===== src/rtl/npu_stream_pkg.sv =====
// Shared types and constants for the npu pixel stream path.
// Holds the transmitter FSM encoding, pipeline depth and default geometry.
package npu_stream_pkg;

    typedef enum logic [1:0] {
        IDLE   = 2'd0,
        ACTIVE = 2'd1,
        HBLANK = 2'd2,
        VBLANK = 2'd3
    } tx_state_t;

    // Cycles from rd_en to the matching pixel on the output
    localparam int PIPE_LAT = 2;

    // Default geometry shared with memory_stage
    localparam int DEF_IMG_W = 32;
    localparam int DEF_IMG_H = 32;
    localparam int PIX_W     = 8;

    function automatic int max2(input int a, input int b);
        return (a > b) ? a : b;
    endfunction

endpackage


===== src/rtl/pixel_timing_counter.sv =====
// Column, row and blanking counters for the pixel stream transmitter.
// Provides terminal-count flags so the FSM never compares raw counts.
module pixel_timing_counter
    import npu_stream_pkg::*;
#(
    parameter int IMG_W   = DEF_IMG_W,
    parameter int IMG_H   = DEF_IMG_H,
    parameter int H_BLANK = 8,
    parameter int V_BLANK = 16,
    parameter int COL_W   = $clog2(IMG_W),
    parameter int ROW_W   = $clog2(IMG_H)
) (
    input  logic             clk,
    input  logic             reset,
    input  logic             col_inc,
    input  logic             row_inc,
    input  logic             frame_clr,
    input  logic             blank_en,
    output logic [COL_W-1:0] col,
    output logic [ROW_W-1:0] row,
    output logic             col_last,
    output logic             row_last,
    output logic             hb_last,
    output logic             vb_last
);

    localparam int BLK_W = $clog2(max2(H_BLANK, V_BLANK) + 1);

    localparam logic [COL_W-1:0] COL_MAX = COL_W'(IMG_W - 1);
    localparam logic [ROW_W-1:0] ROW_MAX = ROW_W'(IMG_H - 1);
    localparam logic [BLK_W-1:0] HB_MAX  = BLK_W'(H_BLANK - 1);
    localparam logic [BLK_W-1:0] VB_MAX  = BLK_W'(V_BLANK - 1);

    logic [BLK_W-1:0] blank;

    // Column counter, wraps to 0 after the last active pixel of a row
    always_ff @(posedge clk) begin
        if (reset || frame_clr) begin
            col <= '0;
        end else if (col_inc) begin
            col <= col_last ? '0 : col + 1'b1;
        end
    end

    // Row counter, advanced at the end of each horizontal blank
    always_ff @(posedge clk) begin
        if (reset || frame_clr) begin
            row <= '0;
        end else if (row_inc) begin
            row <= row + 1'b1;
        end
    end

    // Blank counter, runs only while in a blanking state
    always_ff @(posedge clk) begin
        if (reset || !blank_en) begin
            blank <= '0;
        end else begin
            blank <= blank + 1'b1;
        end
    end

    // Terminal-count flags
    always_comb begin
        col_last = (col == COL_MAX);
        row_last = (row == ROW_MAX);
        hb_last  = (blank == HB_MAX);
        vb_last  = (blank == VB_MAX);
    end

endmodule


===== src/rtl/pixel_stream_tx.sv =====
// Frame transmitter: reads a greyscale frame from memory and emits
// it as an 8-bit pixel stream with de, sof and eol and blanking.
module pixel_stream_tx
    import npu_stream_pkg::*;
#(
    parameter int IMG_W   = DEF_IMG_W,
    parameter int IMG_H   = DEF_IMG_H,
    parameter int H_BLANK = 8,
    parameter int V_BLANK = 16,
    parameter int ADDR_W  = $clog2(IMG_W * IMG_H)
) (
    input  logic              clk,
    input  logic              reset,
    input  logic              start,
    input  logic              loop_en,
    output logic              rd_en,
    output logic [ADDR_W-1:0] rd_addr,
    input  logic [PIX_W-1:0]  rd_data,
    output logic              de_out,
    output logic [PIX_W-1:0]  data_out,
    output logic              sof_out,
    output logic              eol_out,
    output logic              busy,
    output logic              done
);

    localparam int COL_W = $clog2(IMG_W);
    localparam int ROW_W = $clog2(IMG_H);

    tx_state_t state;
    tx_state_t next_state;

    logic [COL_W-1:0] col;
    logic [ROW_W-1:0] row;
    logic             col_last;
    logic             row_last;
    logic             hb_last;
    logic             vb_last;

    logic col_inc;
    logic row_inc;
    logic frame_clr;
    logic blank_en;
    logic sof_flag;
    logic eol_flag;

    logic [PIPE_LAT-1:0] de_pipe;
    logic [PIPE_LAT-1:0] sof_pipe;
    logic [PIPE_LAT-1:0] eol_pipe;

    pixel_timing_counter #(
        .IMG_W   (IMG_W),
        .IMG_H   (IMG_H),
        .H_BLANK (H_BLANK),
        .V_BLANK (V_BLANK),
        .COL_W   (COL_W),
        .ROW_W   (ROW_W)
    ) u_cnt (
        .clk       (clk),
        .reset     (reset),
        .col_inc   (col_inc),
        .row_inc   (row_inc),
        .frame_clr (frame_clr),
        .blank_en  (blank_en),
        .col       (col),
        .row       (row),
        .col_last  (col_last),
        .row_last  (row_last),
        .hb_last   (hb_last),
        .vb_last   (vb_last)
    );

    // State register
    always_ff @(posedge clk) begin
        if (reset) begin
            state <= IDLE;
        end else begin
            state <= next_state;
        end
    end

    // Next-state logic
    always_comb begin
        next_state = state;
        unique case (state)
            IDLE: begin
                if (start) next_state = ACTIVE;
            end
            ACTIVE: begin
                if (col_last) begin
                    next_state = row_last ? VBLANK : HBLANK;
                end
            end
            HBLANK: begin
                if (hb_last) next_state = ACTIVE;
            end
            VBLANK: begin
                if (vb_last) begin
                    next_state = loop_en ? ACTIVE : IDLE;
                end
            end
            default: next_state = IDLE;
        endcase
    end

    // Memory strobe, address and counter controls from current state
    always_comb begin
        rd_en     = (state == ACTIVE);
        rd_addr   = ADDR_W'(int'(row) * IMG_W + int'(col));
        col_inc   = (state == ACTIVE);
        row_inc   = (state == HBLANK) && hb_last;
        frame_clr = (state == VBLANK) && vb_last;
        blank_en  = (state == HBLANK) || (state == VBLANK);
        sof_flag  = rd_en && (row == '0) && (col == '0);
        eol_flag  = rd_en && col_last;
    end

    // Registered status: busy follows the next state, done marks VBLANK exit
    always_ff @(posedge clk) begin
        if (reset) begin
            busy <= 1'b0;
            done <= 1'b0;
        end else begin
            busy <= (next_state != IDLE);
            done <= (state == VBLANK) && vb_last;
        end
    end

    // Flag pipeline matching the memory read latency plus output capture
    always_ff @(posedge clk) begin
        if (reset) begin
            de_pipe  <= '0;
            sof_pipe <= '0;
            eol_pipe <= '0;
        end else begin
            de_pipe  <= {de_pipe[PIPE_LAT-2:0], rd_en};
            sof_pipe <= {sof_pipe[PIPE_LAT-2:0], sof_flag};
            eol_pipe <= {eol_pipe[PIPE_LAT-2:0], eol_flag};
        end
    end

    // Pixel capture, zero whenever the pixel is not valid
    always_ff @(posedge clk) begin
        if (reset) begin
            data_out <= '0;
        end else begin
            data_out <= de_pipe[PIPE_LAT-2] ? rd_data : '0;
        end
    end

    assign de_out  = de_pipe[PIPE_LAT-1];
    assign sof_out = sof_pipe[PIPE_LAT-1];
    assign eol_out = eol_pipe[PIPE_LAT-1];

endmodule


===== config.mk =====
export PLATFORM = ihp-sg13g2
export DESIGN_NAME = pixel_stream_tx
export DESIGN_NICKNAME = d
export VERILOG_FILES = /design/src/rtl/npu_stream_pkg.sv /design/src/rtl/pixel_timing_counter.sv /design/src/rtl/pixel_stream_tx.sv
export SDC_FILE = /design/constraint.sdc
export NUM_CORES = 1
export LEC_CHECK = 0
export BUFFER_PORTS_ARGS = -buffer_cell sg13g2_buf_2
export CORE_MARGIN = 20
export CORE_UTILIZATION = 48
export CTS_CLUSTER_DIAMETER = 50
export DETAILED_ROUTE_END_ITERATION = 12
export HOLD_SLACK_MARGIN = 0.08
export PLACE_DENSITY_LB_ADDON = 0.08
export SLEW_MARGIN = 15
export SYNTH_ARGS = -nofsm -noshare
export SYNTH_HDL_FRONTEND = slang
export SYNTH_SLANG_ARGS = --single-unit

===== constraint.sdc =====
create_clock -name clk -period 1 [get_ports clk]
set_input_delay 0.15 -clock clk [delete_from_list [all_inputs] [get_ports clk]]
set_output_delay 0.15 -clock clk [all_outputs]
set_load 0.005 [all_outputs]

* Word level (Yosys, flattened, before mapping)
Index checks and enable logic that the tools add are counted.
** Word-level totals
- Register bits :: 33
- Input bits :: 12
- Output and inout port bits :: 24
- Word-level logic and storage cells :: 44
** Cells by class
- $add $sub $neg :: 4
- Equal/unequal tests :: 7
- Muxes and demuxes :: 8
- Bitwise operators :: 1
- Reduce and logical (&&, ||, !) cells :: 14
** Operators with widths (count)
- adder 5 x 1 -> 5 bit, second input constant :: 3
- adder 10 x 5 -> 10 bit :: 1
- == test 5 bit, second input constant :: 2
- zero test 5 bit :: 2
- two-way mux 2 bit :: 4
- one-hot mux 2 bit (4 select lines) :: 1
- == test 5 x 3 -> 1 bit, second input constant :: 1
- == test 5 x 4 -> 1 bit, second input constant :: 1
- logical AND 1 bit :: 5
- two-way mux 5 bit :: 1
- == test 2 bit, second input constant :: 2
- logical OR 1 bit :: 3
- == test 2 x 1 -> 1 bit, second input constant :: 1
- zero test 2 bit :: 1
- two-way mux 1 bit :: 2
- nonzero test 2 bit :: 1
- OR reduction 2 bit :: 1
- zero test 1 bit :: 1
- inverter 1 bit :: 1

* Depth between registers and ports, before layout
Gate-level depths: netlist (run 1).
- Depth in word-level cells :: 5
- Gate-level depth with buffers :: 6
- Mapped depth without buffers :: 5

* Hierarchy
Synthesis (run 1) repeated with hierarchy kept, for this count alone.
** Unflattened totals
- Cells, all modules :: 126
- Area total of the unflattened synthesis :: 2547.4 sq um
** Modules (own cells, without submodules)
- pixel_stream_tx :: instances 1, cells each 58, area each 1275.5 sq um, seq. area each 881.8 sq um
- pixel_timing_counter :: instances 1, cells each 68, area each 1271.9 sq um, seq. area each 734.8 sq um

* Least setup slack after synthesis (run 1)
No wires, ideal clock.
- Path kind :: flip-flop to flip-flop
- From :: register u_cnt.blank[0]
- To :: register u_cnt.row[4]
- Setup time :: 124 ps
- Arrival :: 797 ps
- Required time :: 876 ps
- Path slack :: 79 ps
- Stages on the path, launching flop included :: 6
- Buffers on the path :: 1
- Period minus slack after synthesis :: 921 ps
- Cells stage by stage :: dfrbpq_1 > and3_2 > nand4_1 > buf_4 > or3_1 > a21oi_1
** On the way
- Word-level cells in the longest chain between the ends :: 3
- Elaborated cells on any way between the ends :: 5
- Classes of those cells :: eq/ne (2); reduce/logical (3)
** RTL lines
- from (decl) :: RTL line pixel_timing_counter.sv:34 : logic [BLK_W-1:0] blank;
- from (signal assigned) :: RTL line pixel_timing_counter.sv:59 : blank <= blank + 1'b1;
- == test 5 x 4 -> 1 bit :: RTL line pixel_timing_counter.sv:68 : vb_last = (blank == VB_MAX);
- logical AND 1 bit :: RTL line pixel_stream_tx.sv:112 : frame_clr = (state == VBLANK) && vb_last;
- logical OR 1 bit :: RTL line pixel_timing_counter.sv:47 : if (reset || frame_clr) begin
- to (signal assigned) :: RTL line pixel_timing_counter.sv:50 : row <= row + 1'b1;
- to (decl) :: RTL line pixel_timing_counter.sv:20 : output logic [ROW_W-1:0] row,
Parallel ways exist; a longest one is shown, timed or not.
A chain may end at the register's enable or synchronous reset.

* Final worst setup path (run 1)
- From :: register u_cnt.blank[2]
- To :: register u_cnt.row[2]
The elaborated chain is that of the path after synthesis.

==> run summary, run 1 <==
The run finished with clean final reports. Port buffering added 35 buffers. The clock reaches the later pin of the worst-skew pair after 0.22 ns.

The critical path goes through and3_2 > nand4_1 > buf_2 > buf_1 > o21ai_1 > a21oi_1. The number of global-route vias before repair is 1188. The data required time at the worst endpoint was 1.10 ns; the chip width was 114 µm. The longest clock path from root to sink contains 2 buffers. Total number of nets in the final design: 251. For this design the top-level I/O count stands at 36. The tools report the sequential area share after synthesis as 61.7%.

The tools report the worst hold slack as 0.0950 ns. The type of destination of the critical path is a flip-flop. Yosys synthesis warning count: 1.

By area the synthesized netlist is led by dfrbpq_1, nor2_1, xnor2_1, and2_1, nand2_1. The count of final max-slew check failures was 0; the number of sinks on the clock net was 33. The share of final-layout standard cells stronger than drive strength 1 works out to 23.8%.

The tools report the detailed placer's ending HPWL as 3570 µm. Largest incremental delay on the critical path: 0.20 ns. The sum of overflow across all layers after global routing is 0, and the total power per unit cell area is 731 nW/µm². The average instance area after synthesis is 19.4 µm². The critical-path cell with the highest stage delay is dfrbpq_2. The depth of the critical timing path with buffers and inverters included came out at 6. The logs give 7.35% for the Metal3 capacity usage during global routing and 1185 for the via count of the routed design.

The nature of the critical path startpoint is a flip-flop. The tools report the worst setup skew after layout as 0.00311 ns. Summed over its instances, the top area cell type makes up 61.7% of the synthesized netlist area. The routed design could run at a clock period as short as 0.938 ns. Before CTS, the worst setup slack after placement is 0.0113 ns. The total negative slack was 0 ns; the count of final hold-check violations was 0. TritonCTS built the clock tree. The destination of the critical timing path was u_cnt.row[2]$_SDFFE_PP0P_. The logs give 0 for the initial antenna violation count and 9 for the number of buffers inserted during clock tree synthesis. The pre-antenna-repair detailed-routing pass consisted of 4 iterations. Setup repair after global routing could not meet its margin everywhere. For the final RePlAce weighted congestion, the log shows 0.521. Global routing used 15.9% of the available Metal2 tracks.

In this run the critical register-to-register path is captured at u_cnt.row[2]$_SDFFE_PP0P_. Max-cap violations in this run came to 0. For the depth of the CTS H-tree, the log shows 3. Across every metal layer, demand over resource in global routing totals 5.53%. The completed layout was analyzed and its total power is 2640 µW. The run gives 72.4% as the utilization of the core after routing.

The starting density of the core was 52.4%; the vertical die dimension was 114 µm. The final period utilization came out at 93.8%. The worst path meets setup with 0.0621 ns of slack.

In this run the remaining antenna-violating nets after routing total 0. Launching element of the worst setup path: u_cnt.blank[2]$_SDFF_PP0_. Leaving out fill and tap cells, the most frequent cells in the layout are buf_2, tiehi, dfrbpq_1.

The cell area after synthesis is 2620 µm². For this design the static power due to leakage is 0.108 µW. The core region is 5000 µm². For the maximum achievable frequency, the log shows 1070 MHz. The library cell used most frequently in the layout, excluding fill and tap cells, is buf_2. Among all flip-flop cells after synthesis, the most frequent one is dfrbpq_1.

The first global-routing pass estimated 7540 µm of wire. Peak-usage layer in the global routing report: Metal2. The initial DRC count was 63; the maximum vdd ir drop was 0.00650 V.

After detailed routing, the average wire length per cell comes to 20.5 µm. For the worst setup path, the data arrival time is 1.04 ns. The logs give 90.2% for the max-slew headroom at the worst pin and 5010 µm for the aggregate routed wire length.

The area of the die came out at 13000 µm². After synthesis the netlist holds a flip-flop and latch count of 33. After detailed routing, the number of remaining DRC violations is 0. The count of different cell masters after synthesis was 28. The setup slack of the worst register-to-register path was 0.06 ns. The top cell type by total area after synthesis was dfrbpq_1.

Of all nets on the critical path, the largest fanout is 8. Entering global routing, the biggest net connects 9 pins. Setup violations remaining at the end of the flow were counted as 0. The clock tree root driver cell was buf_4. The number of max-fanout violations in the final report was 0. The number of standard-cell rows in the floorplan is 18. Number of tap cells inserted: 0. Kind of cell adding the most delay to the critical path: simple AND/OR/NAND/NOR gates. The clock-pin slew on the worst setup and hold paths works out to 0.04 ns. The critical path contains buffers and inverters numbering 2 combined. The worst register-to-register path begins at u_cnt.blank[2]$_SDFF_PP0_. In the routed layout, each cell is associated on average with a via count of 4.86. The transition time of the tightest slew-check pin was 0.246 ns. The tools report the number of instances in the synthesized netlist as 135.

The tools report the Metal4 track demand over resource in global routing as 0%. By startpoint and endpoint, the worst setup path is classified as reg -> reg. Relative to the synthesized area, the layout overhead comes to 38.2%. In this run the worst hold path is classified as in -> reg.

The number of antenna diodes in the final layout is 0. The length in cells of the worst reg-to-reg path came out at 6.
-- area by class of cell --
type / instances / area [µm²]
Multi-Input combinational cell: 91 / 905
Inverter: 5 / 32.7
Fill cell: 230 / 1380
Timing Repair Buffer: 66 / 644
Clock buffer: 9 / 131
Sequential cell: 33 / 1630
Tie cell: 33 / 240
Clock inverter: 7 / 38.1
-- worst min path at each step --
| stage | from | end | slack [ns] | cells past startpoint |
|---|---|---|---|---|
| 6_report | reset | sof_pipe[1]$_SDFF_PP0_ | 0.09 | 2 |
| 5_1_grt | reset | sof_pipe[1]$_SDFF_PP0_ | 0.09 | 2 |
| 2_1_floorplan | rd_data[0] | data_out[0]$_SDFF_PP0_ | 0.24 | 1 |
| 4_1_cts | rd_data[3] | data_out[3]$_SDFF_PP0_ | 0.08 | 2 |
| 3_3_place_gp | eol_pipe[0]$_SDFF_PP0_ | eol_pipe[1]$_SDFF_PP0_ | 0.25 | 1 |
| 3_5_place_dp | eol_pipe[0]$_SDFF_PP0_ | eol_pipe[1]$_SDFF_PP0_ | 0.25 | 1 |
-- Yosys cell counts, types with 2 or more instances --
cell type / count
buf_8: 2
nand2_1: 9
dfrbpq_1: 33
and2_1: 9
nor2b_1: 4
nor4_1: 6
o21ai_1: 7
nor2_1: 17
or2_1: 2
or3_1: 4
xor2_1: 3
inv_1: 4
nor3_1: 2
nand3_1: 3
a21oi_1: 7
xnor2_1: 7
nand2b_1: 3
nand4_1: 3
-- power by group --
group,total [µW],internal [µW],switching [µW]
registers,1830,1820,12.0
clock network,685,351,334
logic,128,67.8,60.6
-- per-layer routing --
| metal | vias up | wire, µm |
|---|---|---|
| Metal1 | 658 | - |
| Metal2 | 514 | 3040 |
| Metal3 | 13 | 1920 |
| Metal4 | 0 | 50 |
| Metal5 | - | 0 |
-- state kept, by name (all words and copies together) (netlist names) --
register,cells
u_cnt.blank,5
de_pipe,2
eol_pipe,2
state,2
sof_pipe,2
u_cnt.row,5
busy,1
u_cnt.col,5
done,1
data_out,8
-- what timing repair did --
item,in CTS,in global routing
setup endpoints to repair,1,10
pin swaps,0,10
hold buffers,6,3
setup buffers,0,7
hold endpoints to repair,6,3
gates resized for setup,1,9
-- logic make-up (layout without fill, tap and decap cells) --
family	Yosys count	in the layout	synth area share (%)
other	1	33	0.277
buffers and inverters	10	87	4.23
xor gates and xnor gates	10	10	5.54
DFF	33	33	61.7
and+or+nand+nor	65	65	22.4
AOI/OAI and AO/OA	16	16	5.82
-- metrics by stage --
stage,std cells,instance area [µm²]
finish,244,3620
detailed placement,212,3220
global placement,212,3220
floorplan,167,2850
global route,244,3620
CTS,234,3490
Note: power is estimated with default switching activity, not from simulation.
==> run 2, diff against run 1 <==
--- a/config.mk
+++ b/config.mk
@@ -11,7 +11,7 @@
 export CTS_CLUSTER_DIAMETER = 50
 export DETAILED_ROUTE_END_ITERATION = 12
 export HOLD_SLACK_MARGIN = 0.08
-export PLACE_DENSITY_LB_ADDON = 0.08
+export PLACE_DENSITY = 0.77
 export SLEW_MARGIN = 15
 export SYNTH_ARGS = -nofsm -noshare
 export SYNTH_HDL_FRONTEND = slang
==> run 2 against run 1 <==
Net effect: worst hold slack improved by 0.012 ns; sequential power barely moved; first-iteration DRC count is 1.6% lower; clock power fell by 3%; worst setup slack worse by 0.029 ns; critical path type unchanged; highest routed layer unchanged.
==> run summary, run 2 (same netlist as run 1, synthesis figures left out) <==
The run finished with clean final reports. The total negative slack was 0 ns (unchanged); the area added between synthesis and finish was 37.8%. In this run the critical register-to-register path is captured at u_cnt.row[1]$_SDFFE_PP0P_. The internal power component is 2240 µW (about the same), and the initial DRC count is 62 (-1.6%). The number of top-level pins was 36 (unchanged); the wire length per cell after detailed routing was 20.4 µm (-0.59%). Leaving out fill and tap cells, the most frequent cell in the layout is buf_2.

The logs give 3610 µm² (-0.30%) for the area of all placed cells without fillers and 33 (unchanged) for the number of sinks on the clock net. The clock-pin slew on the worst setup and hold paths was 0.04 ns (about the same). The maximum fanout encountered on the critical timing path came out at 4 (-4). Largest incremental delay on the critical path: 0.20 ns (about the same). The tools report the global-route wire length before repair as 7470 µm (-0.96%).

The run gives 386 µW (-5.0%) as the switching power. For the initial antenna violation count, the log shows 0 (unchanged). The via-per-instance ratio was 4.93 (+1.4%). The length in cells of the worst reg-to-reg path is 6 (unchanged), and the placed standard-cell area is 3220 µm² (+0.17%).

The logs give 1198 (+0.84%) for the number of global-route vias before repair and 25.4% (-0.5 points) for the clock power share. Number of max-fanout violations in the final report: 0 (unchanged). The maximum achievable frequency is 1030 MHz (-3.0%), and the number of design rule violations left after detail routing is 0 (unchanged). The number of cells in the finished layout apart from fillers was 243 (-0.41%). The tools report the utilization of the core after routing as 72.2% (-0.22 points). The run gives 2 (unchanged) as the number of buffers on the longest clock path. The critical path goes through and3_2 > nand4_1 > buf_2 > buf_2 > o21ai_1 > a21oi_1.

The maximum number of pins on one net before global-route repair was 9 (unchanged). Max-cap check violation count: 0 (unchanged). The category of the most critical setup path is reg -> reg. The number of buffer cells added on primary ports was 35 (unchanged); the number of tap cells inserted was 0 (unchanged). The path class of the tightest hold or removal check is in -> reg. The final period utilization is 96.7% (+2.9 points).

The total power per unit cell area was 727 nW/µm² (-0.54%); the number of standard-cell rows in the floorplan was 18 (unchanged). The combined buffer and inverter count along the critical path came out at 2 (unchanged). The tools report the number of buffers inserted during clock tree synthesis as 9 (unchanged). The tools report the static leakage as 0.107 µW (-0.31%). The tools report the type of destination of the critical path as a flip-flop. For the total instance count after detailed placement, the log shows 213 (+0.47%).

The worst setup skew after layout is 0.00505 ns (+0.00194 ns). The final RePlAce weighted congestion is 0.506 (-2.8%), and the via count of the routed design is 1197 (+1.0%). The tools report the sum of overflow across all layers after global routing as 0 (unchanged). Worst slack after detailed placement: -0.0480 ns (-0.0593 ns). The clock latency of the later-clocked register in the worst-skew pair came out at 0.22 ns (about the same). The vertical die dimension is 114 µm (unchanged). In this run the critical register-to-register path is launched from u_cnt.blank[1]$_SDFF_PP0_.

The library cells used most frequently in the layout, excluding fill and tap cells, are buf_2, tiehi, dfrbpq_1. In this run the worst setup path begins at u_cnt.blank[1]$_SDFF_PP0_. The chip width is 114 µm (unchanged), and the starting density of the core is 52.4% (unchanged). The count of final max-slew check failures is 0 (unchanged), and the count of final hold-check violations is 0 (unchanged). For the aggregate routed wire length, the log shows 4960 µm (-1.0%). The logs give 250 (-0.40%) for the total number of nets in the final design and 0 (unchanged) for the count of final setup violators.

The antenna cell count was 0 (unchanged); the number of fill cells in the layout was 231 (+0.43%). The number of flip-flops under the largest register name is 8 (unchanged). The logs give 4.8% (about the same) for the relative contribution of combinational cells to total power and 0 (unchanged) for the remaining antenna violation count after routing.

The transition time of the tightest slew-check pin came out at 0.233 ns (-0.0131 ns). The tree is rooted in a buf_4. For the max-slew headroom at the worst pin, the log shows 90.7% (+0.52 points). TritonCTS built the clock tree. Data required time at the worst endpoint: 1.09 ns (about the same). The maximum vdd ir drop is 0.00519 V (-20%). The tools report the fraction of power consumed by sequential logic as 69.9% (+0.7 points). For the area of the die, the log shows 13000 µm² (unchanged). The largest individual stage delay along the critical path comes from the cell dfrbpq_2. Setup repair after global routing could not meet its margin everywhere. The tools report the setup slack of the worst register-to-register path as 0.03 ns (-0.03 ns). Ranked by flip-flop count, first place goes to data_out. The depth of the critical timing path with buffers and inverters included works out to 6 (unchanged). Detailed placer's ending HPWL: 3570 µm (+0.20%).

The run gives 1.05 ns (about the same) as the data arrival time of the critical path. The final worst setup slack is 0.0333 ns (-0.0288 ns), and the time the worst path needs with I/O delays and setup is 0.967 ns (+0.0288 ns). In this design, the critical path's most frequently occurring cell is buf_2. The destination of the critical timing path was u_cnt.row[1]$_SDFFE_PP0P_.

For the depth of the CTS H-tree, the log shows 3 (unchanged). STA classifies the critical path startpoint as a flip-flop. The share of final-layout standard cells stronger than drive strength 1 works out to 24.7% (+0.92 points).

Grouping stages by cell kind, the critical path spends the most delay in simple AND/OR/NAND/NOR gates. The first-pass iteration count of the detailed router is 4 (unchanged). The core area was 5000 µm² (unchanged); the overall global routing resource usage was 5.49% (-0.041 points).

The net switching share of the total power was 14.7% (-0.65 points).
[run 2: cell types whose count changed in the layout (fill, tap and decap cells not counted), sizes merged]
cell         delta
dlygate4sd3     -1
[run 2: per-stage QoR]
| stage | hold slack (ns) | total power [µW] |
|---|---|---|
| floorplan | 0.237 | 1910 |
| global placement | 0.247 | 1950 |
| detailed placement | 0.251 | 1950 |
| CTS | 0.0847 | 2630 |
| global route | 0.0982 | 2720 |
| finish | 0.107 | 2620 |
[run 2: final cells by class]
class / instances / area, µm² / share of cell area, %
Timing Repair Buffer: 65 / 633 / 17.6
Sequential cell: 33 / 1620 / 45.0
Clock inverter: 7 / 38.1 / 1.06
Inverter: 5 / 32.7 / 0.905
Multi-Input combinational cell: 91 / 909 / 25.2
Clock buffer: 9 / 131 / 3.62
Tie cell: 33 / 240 / 6.64
[run 2: power by group through the flow]
stage	Sequential, µW	Combinational (µW)	Clock, µW
after floorplan	1850	61.1	0
after global placement	1850	98.7	0
after detailed placement	1850	101	0
after CTS	1830	116	685
after global routing	1830	139	753
final	1830	126	665
[run 2: worst min path at each step]
stage	start	to	cells past startpoint
finish	reset	state[0]$_SDFF_PP0_	2
global route	reset	sof_pipe[1]$_SDFF_PP0_	2
floorplan	rd_data[0]	data_out[0]$_SDFF_PP0_	1
detailed placement	eol_pipe[0]$_SDFF_PP0_	eol_pipe[1]$_SDFF_PP0_	1
global placement	sof_pipe[0]$_SDFF_PP0_	sof_pipe[1]$_SDFF_PP0_	1
CTS	rd_data[4]	data_out[4]$_SDFF_PP0_	2
[run 2: repair_timing]
item / in CTS / in global routing
endpoints found under the setup margin: 6 / 11
gates resized for setup: 3 / 10
pin swaps: 1 / 8
setup buffers: 3 / 3
hold buffers: 6 / 2
hold endpoints to repair: 6 / 2
[run 2: per-layer routing]
metal | GRT usage, % | vias up | wire length [µm]
Metal5 | 0 | - | 0
Metal4 | 0.0758 | 0 | 73
Metal3 | 8.18 | 17 | 2080
Metal2 | 14.5 | 521 | 2810
Metal1 | - | 659 | -
==> run 3, diff against run 2 <==
--- a/config.mk
+++ b/config.mk
@@ -7,11 +7,11 @@
 export LEC_CHECK = 0
 export BUFFER_PORTS_ARGS = -buffer_cell sg13g2_buf_2
 export CORE_MARGIN = 20
-export CORE_UTILIZATION = 48
+export CORE_UTILIZATION = 24
 export CTS_CLUSTER_DIAMETER = 50
 export DETAILED_ROUTE_END_ITERATION = 12
 export HOLD_SLACK_MARGIN = 0.08
-export PLACE_DENSITY = 0.77
+export SETUP_SLACK_MARGIN = 0.05
 export SLEW_MARGIN = 15
 export SYNTH_ARGS = -nofsm -noshare
 export SYNTH_HDL_FRONTEND = slang
==> run 3 against run 2 <==
Net effect: maximum frequency grew 2.3%; sequential power is essentially flat; clock power grew 2%; clock-buffer cell count is the same; die area grew 61%; via count shrank 3.5%; sequential share of layout area shrank 1.2 points; highest routed layer unchanged; wire length shrank 3.9%; first-iteration DRC count shrank 71%; flip-flop and latch count is the same; largest cell class unchanged.
==> run summary, run 3 (same netlist as run 1, synthesis figures left out) <==
The initial antenna violation count was 0 (unchanged); the maximum number of pins on one net before global-route repair was 9 (unchanged). The static leakage came out at 0.423 µW (+290%). For the maximum vdd ir drop, the log shows 0.00520 V (about the same). The most flop-heavy register was data_out.

The run gives 4770 µm (-3.9%) as the aggregate routed wire length. Setup repair after global routing could not meet its margin everywhere. The number of standard-cell rows in the floorplan is 26 (+8). The tools report the number of sinks on the clock net as 33 (unchanged). Metal3 layer wire length in the routed design: 2120 µm (+2.1%). The starting density of the core was 25.6% (-27 points); the total number of nets in the final design was 257 (+2.8%). The library cell used most frequently in the layout, excluding fill and tap cells, is buf_2. The length of routed wiring on Metal2 was 2640 µm (-5.8%). The number of design rule violations left after detail routing was 0 (unchanged); the number of buffer cells added on primary ports was 35 (unchanged). The critical hold path startpoint is start. The net switching share of the total power was 15.0% (+0.27 points); the final RePlAce weighted congestion was 0.518 (+2.4%). The via count of the routed design came out at 1155 (-3.5%). TritonCTS built the clock tree. Among the stages of the critical path, the cell type that occurs most often is buf_2.

The number of buffers inserted during clock tree synthesis was 9 (unchanged); the setup slack of the worst register-to-register path was 0.05 ns (+0.02 ns). In the layout the commonest cells are buf_2, tiehi, dfrbpq_1. The number of max-fanout violations in the final report came out at 0 (unchanged). The run gives 18 (-71%) as the initial DRC count. STA classifies the critical path endpoint as a flip-flop. The clock-pin slew on the worst setup and hold paths was 0.04 ns (about the same). Sum of overflow across all layers after global routing: 0 (unchanged).

The run gives 0 (unchanged) as the count of final setup violators. For the data arrival time of the critical path, the log shows 1.04 ns (about the same). The count of final max-slew check failures is 0 (unchanged), and the worst hold slack is 0.170 ns (+0.0627 ns).

The largest incremental delay on the critical path was 0.20 ns (about the same); the share of final-layout standard cells stronger than drive strength 1 was 25.2% (+0.51 points). The vertical die dimension works out to 144 µm (+27%). The logs give 5.4% (+0.6 points) for the relative contribution of combinational cells to total power and 0 (unchanged) for the remaining antenna violation count after routing. Via-per-instance ratio: 4.62 (-6.2%). The tools report the count of final hold-check violations as 0 (unchanged). The maximum fanout encountered on the critical timing path is 8 (+4), and the number of global-route vias before repair is 1210 (+1.0%).

Depth of the CTS H-tree: 3 (unchanged). Traced cell by cell, the critical path runs through and3_2 > nand4_1 > buf_2 > buf_2 > o21ai_1 > a21oi_1. Clock tree synthesis selected as its root buffer the cell buf_4.

The critical path is of the reg -> reg type. The tools report the number of tap cells inserted as 0 (unchanged). The global-route wire length before repair is 7390 µm (-1.1%), and the total negative slack is 0 ns (unchanged). The combined buffer and inverter count along the critical path works out to 2 (unchanged). The time the worst path needs with I/O delays and setup is 0.945 ns (-0.0217 ns).

The endpoint identified for the worst register-to-register timing path is u_cnt.row[2]$_SDFFE_PP0P_. The number of buffers on the longest clock path came out at 2 (unchanged). The transition time of the tightest slew-check pin came out at 0.232 ns (-0.00113 ns). Area added between synthesis and finish: 41.6%.

The tools report the switching power as 397 µW (+2.9%). The hold path depth is 3 (+1), and the core area is 10200 µm² (+100%). The wire length per cell after detailed routing was 19.1 µm (-6.5%). The chip width is 144 µm (+27%). The max-slew headroom at the worst pin was 90.7% (about the same); the overall global routing resource usage was 3.24% (-2.2 points). For the fraction of power consumed by sequential logic, the log shows 69.1% (-0.8 points). Detailed placer's ending HPWL: 3530 µm (-1.4%). The flow ran to the end, and the final reports show no timing, DRC or antenna violations.

The total power per unit cell area is 715 nW/µm² (-1.6%), and the internal power component is 2250 µW (+0.76%). The startpoint identified for the worst register-to-register timing path is u_cnt.blank[1]$_SDFF_PP0_. The antenna cell count was 0 (unchanged). The worst min-delay path class is in -> reg. Nature of the critical path startpoint: a flip-flop.

The first-pass iteration count of the detailed router is 3 (-1). The length in cells of the worst reg-to-reg path is 6 (unchanged). The number of flip-flops under the largest register name works out to 8 (unchanged). For the clock power share, the log shows 25.5% (about the same).

Clock latency of the later-clocked register in the worst-skew pair: 0.22 ns (about the same). The run gives 2 µm (-97%) as the Metal4 routed wirelength. The maximum achievable frequency came out at 1060 MHz (+2.3%). The worst setup skew after layout is 0.00819 ns (+0.00314 ns), and the data required time at the worst endpoint is 1.10 ns (about the same). The run gives 0 (unchanged) as the max-cap check violation count.

The final period utilization was 94.5% (-2.2 points); the number of top-level pins was 36 (unchanged). The tools report the overall power as 2650 µW (+1.1%). In this run the worst setup path begins at u_cnt.blank[1]$_SDFF_PP0_.

The area of the die was 20900 µm² (+61%). The largest individual stage delay along the critical path comes from the cell dfrbpq_2. The worst hold path endpoint was busy$_SDFF_PP0_.

Broken down by cell family, the worst path's largest delay share belongs to simple AND/OR/NAND/NOR gates.
## run 3: worst max-delay path by stage
stage,end,depth (start not counted),slack (ns)
floorplan,u_cnt.row[4]$_SDFFE_PP0P_,5,0.08
global placement,u_cnt.row[3]$_SDFFE_PP0P_,5,0.01
detailed placement,u_cnt.row[2]$_SDFFE_PP0P_,6,0.03
CTS,rd_en,3,0.05
global route,u_cnt.row[2]$_SDFFE_PP0P_,6,0.006
finish,u_cnt.row[2]$_SDFFE_PP0P_,6,0.05
## run 3: power by group through the flow
stage / clock network (µW) / registers [µW] / logic (µW)
floorplan: 0 / 1850 / 61.1
global placement: 0 / 1850 / 106
detailed placement: 0 / 1850 / 106
CTS: 705 / 1830 / 132
global route: 755 / 1830 / 159
finish: 675 / 1830 / 144
## run 3: worst reg2reg max path, stage by stage (launching register included)
cell and delay, ns:
dfrbpq_2 0.20, and3_2 0.15, nand4_1 0.10, buf_2 0.13, buf_2 0.09, o21ai_1 0.09, a21oi_1 0.07
## run 3: routing by layer
layer | global-route usage, % | up-vias | share of wire, %
Metal2 | 7.89 | 478 | 55
Metal5 | 0 | - | 0
Metal1 | - | 675 | -
Metal4 | 0 | 0 | 0.042
Metal3 | 5.38 | 2 | 45
## run 3: per-stage QoR
step                cell area [µm²]  utilization, %  worst slack (ns)  std cells
floorplan                      2850               -            0.0788        167
global placement               3260            31.8            0.0129        217
detailed placement             3260            31.8            0.0258        217
CTS                            3620            35.4            0.0470        245
global route                   3710            36.2           0.00577        250
finish                         3710            36.2            0.0550        250
## run 3: repair_timing
item | CTS | global route
setup endpoints to repair | 11 | 21
setup buffers | 3 | 5
hold buffers | 9 | 0
endpoints found under the hold margin | 10 | 0
pin swaps | 0 | 10
resized for setup | 5 | 9
## run 3: final cells by class
| class | count | area (µm²) |
|---|---|---|
| clock buffer | 9 | 131 |
| sequential | 33 | 1630 |
| timing repair buffer | 72 | 729 |
| multi-input combinational | 91 | 911 |
| inverter | 5 | 32.7 |
| clock inverter | 7 | 38.1 |
| tie | 33 | 240 |
| fill | 678 | 6530 |
